==> config.mk <==
export PLATFORM = ihp-sg13g2
export DESIGN_NAME = calc_sequencer
export DESIGN_NICKNAME = d
export VERILOG_FILES = /design/src/rtl/calc_sequencer.sv
export SDC_FILE = /design/constraint.sdc
export NUM_CORES = 1
export LEC_CHECK = 0
export BUFFER_PORTS_ARGS = -buffer_cell sg13g2_buf_2
export CAP_MARGIN = 40
export CORE_MARGIN = 20
export CORE_UTILIZATION = 34
export DETAILED_ROUTE_END_ITERATION = 16
export GPL_ROUTABILITY_DRIVEN = 0
export PLACE_DENSITY = 0.55
export SYNTH_ARGS = -nofsm -noshare
export SYNTH_HDL_FRONTEND = slang
export SYNTH_SLANG_ARGS = --single-unit
export TNS_END_PERCENT = 100
==> constraint.sdc <==
create_clock -name clk -period 1.5 [get_ports clk]
set_input_delay 0.3 -clock clk [delete_from_list [all_inputs] [get_ports clk]]
set_output_delay 0.3 -clock clk [all_outputs]
set_load 0.03 [all_outputs]
==> src/rtl/calc_sequencer.sv <==
// Micro-sequencer that fetches 16-bit instructions and drives datapath register-file, ALU and data-memory controls.
// Handshake strobes and datapath selects are decoded from the current state, so acks and Halt_i act within the same cycle.
module calc_sequencer #(
    parameter int unsigned WDOG_MAX = 15
) (
    input  logic        clk,
    input  logic        rst,
    input  logic        start_i,
    input  logic [7:0]  start_pc_i,
    output logic        busy_o,
    output logic        done_o,
    output logic        err_o,
    output logic        imem_req_o,
    output logic [7:0]  imem_addr_o,
    input  logic        imem_ack_i,
    input  logic [15:0] imem_data_i,
    output logic        dmem_req_o,
    output logic        dmem_we_o,
    input  logic        dmem_ack_i,
    output logic [1:0]  RegSel0_o,
    output logic [1:0]  RegSel1_o,
    output logic [2:0]  RegSrc_o,
    output logic [2:0]  ALUSel_o,
    output logic        RDOnly_o,
    input  logic        Halt_i
);

    localparam int unsigned PC_W    = 8;
    localparam int unsigned INSTR_W = 16;
    localparam int unsigned WDOG_W  = (WDOG_MAX < 1) ? 1 : $clog2(WDOG_MAX + 1);
    localparam logic [WDOG_W-1:0] WDOG_LAST = WDOG_W'(WDOG_MAX);

    localparam logic [3:0] OP_NOP  = 4'd0;
    localparam logic [3:0] OP_MOV  = 4'd1;
    localparam logic [3:0] OP_ALU  = 4'd2;
    localparam logic [3:0] OP_LD   = 4'd3;
    localparam logic [3:0] OP_ST   = 4'd4;
    localparam logic [3:0] OP_JMP  = 4'd5;
    localparam logic [3:0] OP_HALT = 4'd6;

    localparam logic [2:0] SRC_R0  = 3'd0;
    localparam logic [2:0] SRC_EXT = 3'd4;
    localparam logic [2:0] SRC_ALU = 3'd7;
    localparam logic [2:0] ALU_OFF = 3'd0;

    typedef enum logic [2:0] {
        S_IDLE,
        S_FETCH,
        S_EXEC,
        S_ALU_WAIT,
        S_MEM,
        S_HALTED
    } state_t;

    state_t              state_q, state_d;
    logic [PC_W-1:0]     pc_q, pc_d;
    logic [INSTR_W-1:0]  instr_q, instr_d;
    logic [WDOG_W-1:0]   wdog_q, wdog_d;
    logic                err_q, err_d;
    logic                done_q, done_d;

    logic [3:0]          op;
    logic [1:0]          rd;
    logic [1:0]          rs;
    logic [7:0]          imm;

    assign op  = instr_q[15:12];
    assign rd  = instr_q[11:10];
    assign rs  = instr_q[9:8];
    assign imm = instr_q[7:0];

    assign err_o       = err_q;
    assign done_o      = done_q;
    assign imem_addr_o = pc_q;

    // State and architectural registers
    always_ff @(posedge clk) begin
        if (rst) begin
            state_q <= S_IDLE;
            pc_q    <= '0;
            instr_q <= '0;
            wdog_q  <= '0;
            err_q   <= 1'b0;
            done_q  <= 1'b0;
        end else begin
            state_q <= state_d;
            pc_q    <= pc_d;
            instr_q <= instr_d;
            wdog_q  <= wdog_d;
            err_q   <= err_d;
            done_q  <= done_d;
        end
    end

    // Next-state and control decode
    always_comb begin
        state_d    = state_q;
        pc_d       = pc_q;
        instr_d    = instr_q;
        wdog_d     = wdog_q;
        err_d      = err_q;
        done_d     = 1'b0;
        busy_o     = 1'b1;
        imem_req_o = 1'b0;
        dmem_req_o = 1'b0;
        dmem_we_o  = 1'b0;
        RegSel0_o  = 2'd0;
        RegSel1_o  = 2'd0;
        RegSrc_o   = SRC_R0;
        ALUSel_o   = ALU_OFF;
        RDOnly_o   = 1'b1;

        case (state_q)
            S_IDLE, S_HALTED: begin
                busy_o = 1'b0;
                if (start_i) begin
                    pc_d    = start_pc_i;
                    err_d   = 1'b0;
                    state_d = S_FETCH;
                end
            end

            S_FETCH: begin
                imem_req_o = 1'b1;
                if (imem_ack_i) begin
                    instr_d = imem_data_i;
                    pc_d    = pc_q + PC_W'(1);
                    state_d = S_EXEC;
                end
            end

            S_EXEC: begin
                state_d = S_FETCH;
                case (op)
                    OP_NOP: ;
                    OP_MOV: begin
                        RegSel0_o = rd;
                        RegSrc_o  = {1'b0, rs};
                        RDOnly_o  = 1'b0;
                    end
                    OP_ALU: begin
                        // A zero ALU selector means "ALU off", so the instruction degenerates to a NOP
                        if (imm[2:0] != ALU_OFF) begin
                            wdog_d  = '0;
                            state_d = S_ALU_WAIT;
                        end
                    end
                    OP_LD, OP_ST: state_d = S_MEM;
                    OP_JMP:       pc_d    = imm;
                    OP_HALT: begin
                        done_d  = 1'b1;
                        state_d = S_HALTED;
                    end
                    default: begin
                        err_d   = 1'b1;
                        state_d = S_IDLE;
                    end
                endcase
            end

            S_ALU_WAIT: begin
                // Abort cycle releases the datapath so no partial ALU result is written
                if (Halt_i && (wdog_q == WDOG_LAST)) begin
                    err_d   = 1'b1;
                    state_d = S_IDLE;
                end else begin
                    RegSel0_o = rd;
                    RegSel1_o = rs;
                    RegSrc_o  = SRC_ALU;
                    ALUSel_o  = imm[2:0];
                    RDOnly_o  = 1'b0;
                    if (!Halt_i) begin
                        state_d = S_FETCH;
                    end else begin
                        wdog_d = wdog_q + WDOG_W'(1);
                    end
                end
            end

            S_MEM: begin
                dmem_req_o = 1'b1;
                dmem_we_o  = (op == OP_ST);
                RegSel0_o  = rd;
                RegSel1_o  = rs;
                if (dmem_ack_i) begin
                    if (op == OP_LD) begin
                        RegSrc_o = SRC_EXT;
                        RDOnly_o = 1'b0;
                    end
                    state_d = S_FETCH;
                end
            end

            default: state_d = S_IDLE;
        endcase
    end

endmodule

**Word level (Yosys, flattened, before mapping)**

Cells that the tools add are included.

- Bits in registers: 33
- Bits of input ports: 30
- Output and inout bits: 25
- Word-level logic and storage cells: 92

- Add/sub/neg operators: 2
- Equal/unequal tests: 23
- Mux-type cells: 43
- Bitwise logic cells: 1
- Reduce and logical (&&, ||, !) cells: 17

Operator list:

| kind | number |
|---|---|
| 2-to-1 mux 3 bit | 10 |
| 2-to-1 mux 8 bit | 3 |
| case mux 8 bit (3 select lines) | 1 |
| inequality test 2 bit, second input constant | 9 |
| 2-to-1 mux 4 bit | 4 |
| case mux 3 bit (5 select lines) | 1 |
| == test 4 x 3 -> 1 bit, second input constant | 3 |
| 2-to-1 mux 1 bit | 12 |
| case mux 3 bit (4 select lines) | 1 |
| AND reduction 4 bit | 3 |
| 2-to-1 mux 2 bit | 5 |
| case mux 3 bit (3 select lines) | 1 |
| nonzero test 3 bit | 3 |
| adder 8 x 1 -> 8 bit, second input constant | 1 |
| == test 4 x 2 -> 1 bit, second input constant | 2 |
| case mux 4 bit (2 select lines) | 1 |
| OR reduction 7 bit | 1 |
| == test 3 x 2 -> 1 bit, second input constant | 2 |
| == test 3 bit, second input constant | 2 |
| case mux 1 bit (3 select lines) | 2 |
| case mux 2 bit (3 select lines) | 1 |
| OR reduction 2 bit | 3 |
| AND reduction 5 bit | 1 |
| adder 4 x 1 -> 4 bit, second input constant | 1 |
| other kinds (13) | 13 |

**Depth between registers and ports, before layout**

Gate-level depths: netlist (run 1).

- Depth after elaboration: 4
- Mapped depth: 9
- Gate-level depth less buffers: 6

**Worst setup path before layout (run 1)**

OpenSTA, ideal clock, no wires.

- Path kind: reg2out
- Start point: register state_q[2]
- End point: output dmem_we_o
- Data arrival time: 1.207 ns
- Required time: 1.200 ns
- Slack: -0.007 ns
- Stages on the path, launching flop included: 6
- Path buffers: 1
- Cell sequence: dfrbpq_1 > buf_4 > nand2b_1 > nor2_1 > inv_1 > nor4_1

- Cells in the longest elaborated chain, start to end: 2

Ends and longest elaborated chain:

| element | RTL line | source |
|---|---|---|
| start: declaration | 55 | `state_t state_q, state_d;` |
| start signal: assignment | 86 | `state_q <= state_d;` |
| == test 3 bit | 113 | `case (state_q)` |
| 2-to-1 mux 1 bit | 113 |  |
| end: declaration | 18 | `output logic dmem_we_o,` |

No other way between the ends.

**Worst setup path after layout (run 1)**

- Start point: register state_q[0]
- End point: output RegSrc_o[2]

- Cells in the longest elaborated chain, start to end: 2

Ends and longest elaborated chain:

| element | RTL line | source |
|---|---|---|
| == test 3 bit / == test 3 x 2 -> 1 bit (equally long branches) | 113 |  |
| case mux 3 bit (3 select lines) * | 113 |  |
| end: declaration | 22 | `output logic [2:0] RegSrc_o,` |

Every way passes the cells marked *; elsewhere a longest branch is shown, timed or not.

==> results of run 1 <==
-- cells by family after synthesis --
family	count (synthesis)	synth area share, %
compound gates	77	21.4
xor+xnor	3	1.13
buf+inv	23	6.29
mux	2	0.939
flops	33	41.9
simple gates	121	28.2
other cells	1	0.188
-- critical path, stage by stage (launching register included) --
cell	delay (ps)
dfrbpq_2	220
nand2b_2	150
nor2_2	80
inv_1	70
nor4_2	120
or2_1	120
buf_2	120
-- cells in the mapped netlist (2+ instances only) --
cell type / n / area (um2)
a21o_1: 9 / 114
a21oi_1: 27 / 245
a21oi_2: 10 / 145
a221oi_1: 5 / 72.6
a22oi_1: 8 / 86.8
and2_1: 8 / 72.6
and3_1: 4 / 50.8
buf_1: 5 / 36.3
buf_2: 2 / 18.1
buf_4: 2 / 29.0
buf_8: 2 / 47.2
dfrbpq_1: 33 / 1620
inv_1: 9 / 49.0
mux2_1: 2 / 36.3
nand2_1: 33 / 240
nand2_2: 12 / 131
nand2b_1: 8 / 72.6
nand3_1: 7 / 63.5
nand3b_1: 4 / 50.8
nand4_1: 3 / 32.7
nor2_1: 15 / 109
nor2b_1: 7 / 63.5
nor3_1: 9 / 81.6
nor4_1: 5 / 54.4
o21ai_1: 18 / 163
or2_1: 3 / 27.2
xnor2_1: 2 / 29.0
-- stage by stage --
stage | util, % | instances | worst slack, ps
floorplan | - | 292 | 78.7
global placement | 42.9 | 360 | 110
detailed placement | 42.9 | 360 | 93.3
CTS | 44.6 | 376 | 21.4
global route | 45.1 | 379 | -3.22
finish | 45.1 | 379 | 101
-- worst paths after layout --
| check | cells past startpoint | start | to | slack, ps |
|---|---|---|---|---|
| setup / recovery | 6 | state_q[0]$_SDFFE_PP0P_ | RegSrc_o[2] | 100 |
| hold / removal | 3 | imem_data_i[9] | instr_q[9]$_SDFFE_PP0P_ | 230 |
| setup reg to reg | 8 | state_q[2]$_SDFFE_PP0P_ | instr_q[14]$_SDFFE_PP0P_ | 180 |
| hold reg to reg | 2 | instr_q[10]$_SDFFE_PP0P_ | instr_q[10]$_SDFFE_PP0P_ | 300 |
-- area by class of cell --
| class | instances | area share [%] |
|---|---|---|
| flip-flops and latches | 33 | 33.2 |
| multi-input cells | 203 | 42.0 |
| tie cells | 33 | 4.90 |
| clock inverters | 7 | 0.780 |
| inverters | 11 | 1.37 |
| clock buffers | 9 | 2.67 |
| repair buffers | 83 | 15.1 |
-- power by group --
group | switching (W) | internal [W]
logic | 0.000264 | 0.000177
registers | 0.0000457 | 0.00128
clock network | 0.000235 | 0.000234
total | 0.000544 | 0.00169
-- registers in the layout (all words and copies together) (netlist names) --
| signal | count |
|---|---|
| imem_addr_o | 8 |
| done_o | 1 |
| instr_q | 16 |
| wdog_q | 4 |
| err_o | 1 |
| state_q | 3 |
-- timing repair --
action	CTS	global route
endpoints found under the setup margin	7	11
setup buffers	0	3
pin swaps	0	2
gates resized for setup	4	9
-- layer usage --
layer	up-vias	GRT usage (%)	wire, um
Metal5	-	0	0
Metal4	0	0	185
Metal3	35	9.22	4040
Metal2	942	14.1	4510
Metal1	1138	-	-
==> qor.yml, run 1 <==
status: "finished clean"
grt-ovfl-total: 0
drt_wl_total_um: 8730
firstDrtPassIters: 5
seqCellArea_mm2: 0.00162
critPathMaxFanout: 8
clkSlewWorstSetupHoldPaths_ps: 40
clk_latency_ps: 230
finClkSkew_ps: 6.15
period_needed_ps: 1400
syn_avg_cell_area_um2: 14.9
placed_area_mm2: 0.00464
drt_iter0_drc: 126
cts_tree: "done"
num_io_pins: 55
die-area_mm2: 0.0215
tightest_slew_ps: 245
crit_path_end_kind: "primary output"
synth.distinct_cells: 35
grt_max_degree: 9
track_usage_pct: 5.69
n_tap_cell: 0
drive_gt1_share_pct: 28.0
syn-instance-count: 260
numCtsBuffers: 9
cts_root_buf: "buf_4"
finalHoldViolCount: 0
num_rows: 27
min_period_over_period_pct: 93.3
numPortBuffers: 54
power_w: 0.00223
drv_fanout: 0
worstSetupPathType: "reg -> out"
die_h_um: 147
cts_sinks: 33
drv_cap: 0
critPathLaunchType: "flop"
hold_buffers: 0
max_clock_freq_ghz: 0.715
antenna_found_initial: 0
grt_pass1_vias: 2162
post_drt_wl_per_cell_um: 23.0
final_common_cell: "buf_2"
slew_violations: 0
setup_tns_ps: 0
yosysWarningCount: 1
diodes: 0
crit_arrival_ps: 1100
vias_per_cell: 5.58
place_hpwl_um: 6920
multi_input_area_mm2: 0.00205
ys_ff_latch: 33
ys_seq_area_share_pct: 41.9
slew_headroom_pct: 90.2
final_cell_mix: "buf_2 (57), nand2_1 (33), tiehi (33)"
fin_nets: 404
initial_core_util_pct: 35.7
ir_drop_mv: 6.39
grt_pass1_wl_um: 13400
setup_viol: 0
postLayoutCellArea_mm2: 0.00489
drc: 0
max-clock-path-buffers: 2
dieWidth_um: 147
vias: 2115
ant_nets: 0
htreeDepth: 3
synthFlopType: "dfrbpq_1"
critPathRequiredTime_ps: 1200
coreArea_mm2: 0.0108
power_density_mw_per_mm2: 457
synth_area_mm2: 0.00386
filler_cell_count: 697
hold_slack_ps: 231
hold_path_class: "in -> reg"
cellLeakagePower_nw: 387
area_growth_pct: 26.5
(Power assumes the default switching activity.)
==> run 2: changes to the inputs <==
--- a/config.mk
+++ b/config.mk
@@ -6,8 +6,7 @@
 export NUM_CORES = 1
 export LEC_CHECK = 0
 export BUFFER_PORTS_ARGS = -buffer_cell sg13g2_buf_2
-export CAP_MARGIN = 40
-export CORE_MARGIN = 20
+export CORE_MARGIN = 30
 export CORE_UTILIZATION = 34
 export DETAILED_ROUTE_END_ITERATION = 16
 export GPL_ROUTABILITY_DRIVEN = 0
==> constraint.sdc (replaced) <==
create_clock -name clk -period 1.3 [get_ports clk]
set_input_delay 0.26 -clock clk [delete_from_list [all_inputs] [get_ports clk]]
set_output_delay 0.26 -clock clk [all_outputs]
set_load 0.03 [all_outputs]
==> qor.yml, run 2 (synthesized netlist as in run 1, its figures left out) <==
initial_core_util_pct: 34.4  # -1.3 points
vias: 2150  # +1.7%
n_tap_cell: 0  # unchanged
place_hpwl_um: 7480  # +8.0%
die-area_mm2: 0.0278  # +29%
critPathRequiredTime_ps: 1040  # -160 ps
wl_metal3_um: 4210  # +4.2%
drt-metal2-wl_um: 5000  # +11%
drv_fanout: 0  # unchanged
finClkSkew_ps: 2.54  # -3.61 ps
largest_register_ffs: 16  # unchanged
max-clock-path-buffers: 2  # unchanged
final_common_cell: "buf_2"
min_period_over_period_pct: 99.7
crit_arrival_ps: 1040  # -60 ps
post_drt_wl_per_cell_um: 23.5  # +2.0%
tightest_slew_ps: 218  # -26.5 ps
diodes: 0  # unchanged
numCtsBuffers: 9  # unchanged
slew_headroom_pct: 91.3  # +1.1 points
finalHoldViolCount: 0  # unchanged
max_clock_freq_ghz: 0.772
clkSlewWorstSetupHoldPaths_ps: 40  # about the same
grt_max_degree: 9  # unchanged
setup_viol: 0  # unchanged
filler_cell_count: 718  # +3.0%
regMostFlops: "instr_q"
placed_area_mm2: 0.00468  # +0.86%
num_rows: 28  # +3.7%
num_io_pins: 55  # unchanged
cts_tree: "done"
area_growth_pct: 36.2
rsz0062_at_grt: "yes"
clk_latency_ps: 230  # about the same
hold_path_class: "in -> reg"
cts_sinks: 33  # unchanged
setup_ws_ps: 3.99  # -96.8 ps
grt_pass1_vias: 2216  # +2.5%
numPortBuffers: 54  # unchanged
critPathLaunchType: "flop"
firstDrtPassIters: 4  # -1
htreeDepth: 3  # unchanged
postLayoutCellArea_mm2: 0.00526  # +7.6%
crit_chain: "and3_2 > a21o_1 > a21oi_2 > nor2_2 > nor2b_1 > buf_2"
coreArea_mm2: 0.0112  # +3.7%
antenna_found_initial: 0  # unchanged
worstSetupPathType: "reg -> out"
grt_pass1_wl_um: 14100  # +5.3%
vias_per_cell: 5.39  # -3.4%
slowest_stage: "dfrbpq_2"
crit_buf_inv: 1  # -1
final_cell_mix: "buf_2 (52), buf_1 (36), tiehi (33)"
cp_top_family: "simple AND/OR/NAND/NOR gates"
track_usage_pct: 4.53  # -1.2 points
crit_path_end_kind: "primary output"
place_ws_ps: 78.6  # -14.7 ps
ir_drop_mv: 6.10  # -4.6%
grt-ovfl-total: 0  # unchanged
status: "finished clean"
fin_nets: 424  # +5.0%
power_density_mw_per_mm2: 500  # +9.5%
critPathMaxFanout: 5  # -3
cts_root_buf: "buf_4"
period_needed_ps: 1300
max_stage_delay_ps: 210  # about the same
drt_iter0_drc: 91  # -28%
cellLeakagePower_nw: 396  # +2.2%
drt_wl_total_um: 9380  # +7.4%
wl_metal4_um: 169  # -8.6%
ant_nets: 0  # unchanged
die_h_um: 167  # +14%
drive_gt1_share_pct: 31.3  # +3.4 points
drv_cap: 0  # unchanged
slew_violations: 0  # unchanged
dieWidth_um: 167  # +14%
drc: 0  # unchanged
## run 2: changes by cell type in the layout (fill, tap and decap cells not counted), sizes merged
cell and delta:
buf +20
## run 2: area by class of cell
class	instances	area (um2)	share of cell area, %
Multi-Input combinational cell	203	2080	39.5
Tie cell	33	240	4.55
Clock buffer	9	131	2.48
Inverter	11	74.4	1.41
Sequential cell	33	1630	31.0
Timing Repair Buffer	103	1070	20.3
Clock inverter	7	38.1	0.724
## run 2: routing by layer
layer	global-route usage, %	vias to the layer above	part of all wire [%]
Metal1	-	1181	-
Metal2	11.3	936	53
Metal3	7.31	33	45
Metal4	0	0	1.8
Metal5	0	-	0
## run 2: through the flow
| stage | utilization (%) | TNS, ps | total power (W) | hold slack [ps] | std cells |
|---|---|---|---|---|---|
| floorplan | - | 0 | 0.00188 | 279 | 292 |
| global placement | 41.7 | 0 | 0.00204 | 296 | 363 |
| detailed placement | 41.7 | 0 | 0.00205 | 299 | 363 |
| CTS | 45.2 | -29.0 | 0.00262 | 185 | 395 |
| global route | 46.8 | -722 | 0.00276 | 177 | 399 |
| finish | 46.8 | 0 | 0.00263 | 196 | 399 |
## run 2: report_power, final
group	switching, W	internal, W
Combinational	0.000322	0.000254
Clock	0.000261	0.000269
Sequential	0.0000482	0.00147
Total	0.000632	0.00200
## run 2: timing repair
action | 4_1_cts | 5_1_grt
setup endpoints to repair | 12 | 32
hold buffers | 0 | 0
pin swaps | 10 | 8
setup buffers | 16 | 6
endpoints found under the hold margin | 0 | 0
gates resized for setup | 25 | 24
## run 2: worst min-delay path: cells and delay by family
kind	cells	cell delay, ps
and+or+nand+nor	1	30
buffers and inverters	1	60
AOI/OAI and AO/OA	1	40
## run 2: final timing paths
check	startpoint	to	slack [ps]	cells past startpoint
worst max register to register	instr_q[15]$_SDFFE_PP0P_	state_q[1]$_SDFFE_PP0P_	60	8
worst min register to register	instr_q[11]$_SDFFE_PP0P_	instr_q[11]$_SDFFE_PP0P_	310	2
worst max-delay path	wdog_q[2]$_SDFFE_PP0P_	RegSel0_o[0]	4	6
worst min-delay path	imem_data_i[12]	instr_q[12]$_SDFFE_PP0P_	200	3
==> run 3: changes to the inputs <==
--- a/config.mk
+++ b/config.mk
@@ -11,6 +11,7 @@
 export DETAILED_ROUTE_END_ITERATION = 16
 export GPL_ROUTABILITY_DRIVEN = 0
 export PLACE_DENSITY = 0.55
+export SETUP_SLACK_MARGIN = 0.4
 export SYNTH_ARGS = -nofsm -noshare
 export SYNTH_HDL_FRONTEND = slang
 export SYNTH_SLANG_ARGS = --single-unit
==> qor.yml, run 3 (synthesized netlist as in run 1, its figures left out) <==
drive_gt1_share_pct: 44.2  # +13 points
numCtsBuffers: 9  # unchanged
initial_core_util_pct: 34.4  # unchanged
status: "complete, but fails checks"
die-area_mm2: 0.0278  # unchanged
clkSlewWorstSetupHoldPaths_ps: 40  # about the same
numPortBuffers: 54  # unchanged
slew_violations: 0  # unchanged
place_hpwl_um: 7540  # +0.84%
cellLeakagePower_nw: 368  # -7.0%
drv_cap: 0  # unchanged
grt_pass1_vias: 2351  # +6.1%
critPathMaxFanout: 6  # +1
min_period_over_period_pct: 102  # +2.0 points
min_path_cells: 2  # -1
hold_buffers: 0  # unchanged
placed_area_mm2: 0.00476  # +1.8%
power_density_mw_per_mm2: 473  # -5.4%
period_needed_ps: 1320  # +25.5 ps
cts_sinks: 33  # unchanged
final_common_cell: "buf_2"
hold_start: "rst"
hold_path_class: "in -> reg"
clk_latency_ps: 230  # about the same
drt_iter0_drc: 92  # +1.1%
coreArea_mm2: 0.0112  # unchanged
hold_end: "state_q[2]$_SDFFE_PP0P_"
area_growth_pct: 53.4
die_h_um: 167  # unchanged
track_usage_pct: 4.86  # +0.33 points
cts_tree: "done"
max-clock-path-buffers: 2  # unchanged
drc: 0  # unchanged
finClkSkew_ps: 5.14  # +2.60 ps
drt-metal2-wl_um: 5340  # +6.8%
n_tap_cell: 0  # unchanged
grt_pass1_wl_um: 15200  # +7.3%
firstDrtPassIters: 4  # unchanged
vias_per_cell: 5.39  # about the same
place_ws_ps: 59.8  # -18.8 ps
ant_nets: 0  # unchanged
finalHoldViolCount: 0  # unchanged
critPathRequiredTime_ps: 1040  # about the same
ir_drop_mv: 5.03  # -18%
top_layer: "Metal4"
wl_metal3_um: 4580  # +8.8%
filler_cell_count: 683  # -4.9%
num_io_pins: 55  # unchanged
wl_metal4_um: 349  # +110%
tightest_slew_ps: 238  # +20.0 ps
fin_nets: 457  # +7.8%
final_cell_mix: "buf_2 (52), buf_1 (50), tiehi (33)"
vias: 2327  # +8.2%
grt-ovfl-total: 0  # unchanged
rrSetupSlack_ps: 60  # about the same
antenna_found_initial: 0  # unchanged
postLayoutCellArea_mm2: 0.00593  # +13%
grt_max_degree: 9  # unchanged
setup_ws_ps: -21.5  # -25.5 ps
largest_register_ffs: 16  # unchanged
setup_viol: 9  # +9
critPathLaunchType: "flop"
reg2reg_depth: 9  # +1
rr_endpoint: "imem_addr_o[0]$_SDFFE_PP0P_"
rsz0062_at_grt: "yes"
crit_arrival_ps: 1060  # +20 ps
worstSetupPathType: "reg -> out"
regMostFlops: "instr_q"
post_drt_wl_per_cell_um: 23.8  # +1.1%
num_rows: 28  # unchanged
dieWidth_um: 167  # unchanged
cts_root_buf: "buf_4"
violations: "negative setup slack"
power_w: 0.00280  # +6.6%
drt_wl_total_um: 10300  # +9.5%
drv_fanout: 0  # unchanged
r2r_start: "state_q[0]$_SDFFE_PP0P_"
crit_path_end_kind: "primary output"
max_clock_freq_ghz: 0.757  # -1.9%
htreeDepth: 3  # unchanged
diodes: 0  # unchanged
slew_headroom_pct: 90.5  # -0.80 points
-- run 3: changes by cell type in the layout (fill, tap and decap cells not counted), moves of 8 or more --
cell	change
dfrbpq_1	-8
buf_1	+14
a21oi_2	+13
dfrbpq_2	+8
a21oi_1	-13
buf_8	+13
-- run 3: worst max-delay path: stages, from the launching register on --
cell and delay (ps):
dfrbpq_2 210, buf_2 110, or3_1 160, a21oi_2 100, nor2_2 80, nor2b_2 70
buf_8 90
-- run 3: cell type report --
| type | count | area, um2 | area share [%] |
|---|---|---|---|
| Clock buffer | 9 | 131 | 2.20 |
| Sequential cell | 33 | 1640 | 27.7 |
| Tie cell | 33 | 240 | 4.04 |
| Multi-Input combinational cell | 203 | 2240 | 37.8 |
| Clock inverter | 7 | 38.1 | 0.643 |
| Timing Repair Buffer | 136 | 1560 | 26.4 |
| Inverter | 11 | 70.8 | 1.19 |
-- run 3: report_power, final --
part           switching [W]  total, W  internal [W]
Sequential         0.0000502   0.00153       0.00148
Clock               0.000266  0.000536      0.000270
Combinational       0.000371  0.000738      0.000367
Total               0.000687   0.00280       0.00212
-- run 3: worst max path at each step --
| stage | start | endpoint | slack [ps] | cells after the start |
|---|---|---|---|---|
| floorplan | state_q[0]$_SDFFE_PP0P_ | RegSrc_o[2] | 150 | 6 |
| global placement | Halt_i | RegSel0_o[1] | 70 | 7 |
| detailed placement | Halt_i | RegSel0_o[1] | 60 | 7 |
| CTS | instr_q[13]$_SDFFE_PP0P_ | RegSrc_o[0] | -10 | 5 |
| global route | state_q[0]$_SDFFE_PP0P_ | RegSel1_o[1] | -130 | 7 |
| finish | state_q[0]$_SDFFE_PP0P_ | RegSel0_o[0] | -20 | 6 |
-- run 3: through the flow --
stage | utilization, % | cells | hold slack (ps) | setup TNS, ps
final | 52.8 | 432 | 193 | -104
after global routing | 52.8 | 432 | 167 | -1170
after CTS | 48.5 | 405 | 184 | -64.4
after detailed placement | 42.4 | 366 | 302 | 0
after global placement | 42.4 | 366 | 294 | 0
after floorplan | - | 292 | 279 | 0
-- run 3: routing by layer --
layer / vias up / GRT usage (%)
Metal3: 55 / 7.84
Metal1: 1244 / -
Metal4: 0 / 0
Metal2: 1028 / 12.1
Metal5: - / 0
-- run 3: what timing repair did --
item | CTS | global route
setup endpoints to repair | 49 | 54
cloned | 0 | 0
resized for setup | 61 | 56
setup buffers | 23 | 27
pin swaps | 17 | 25
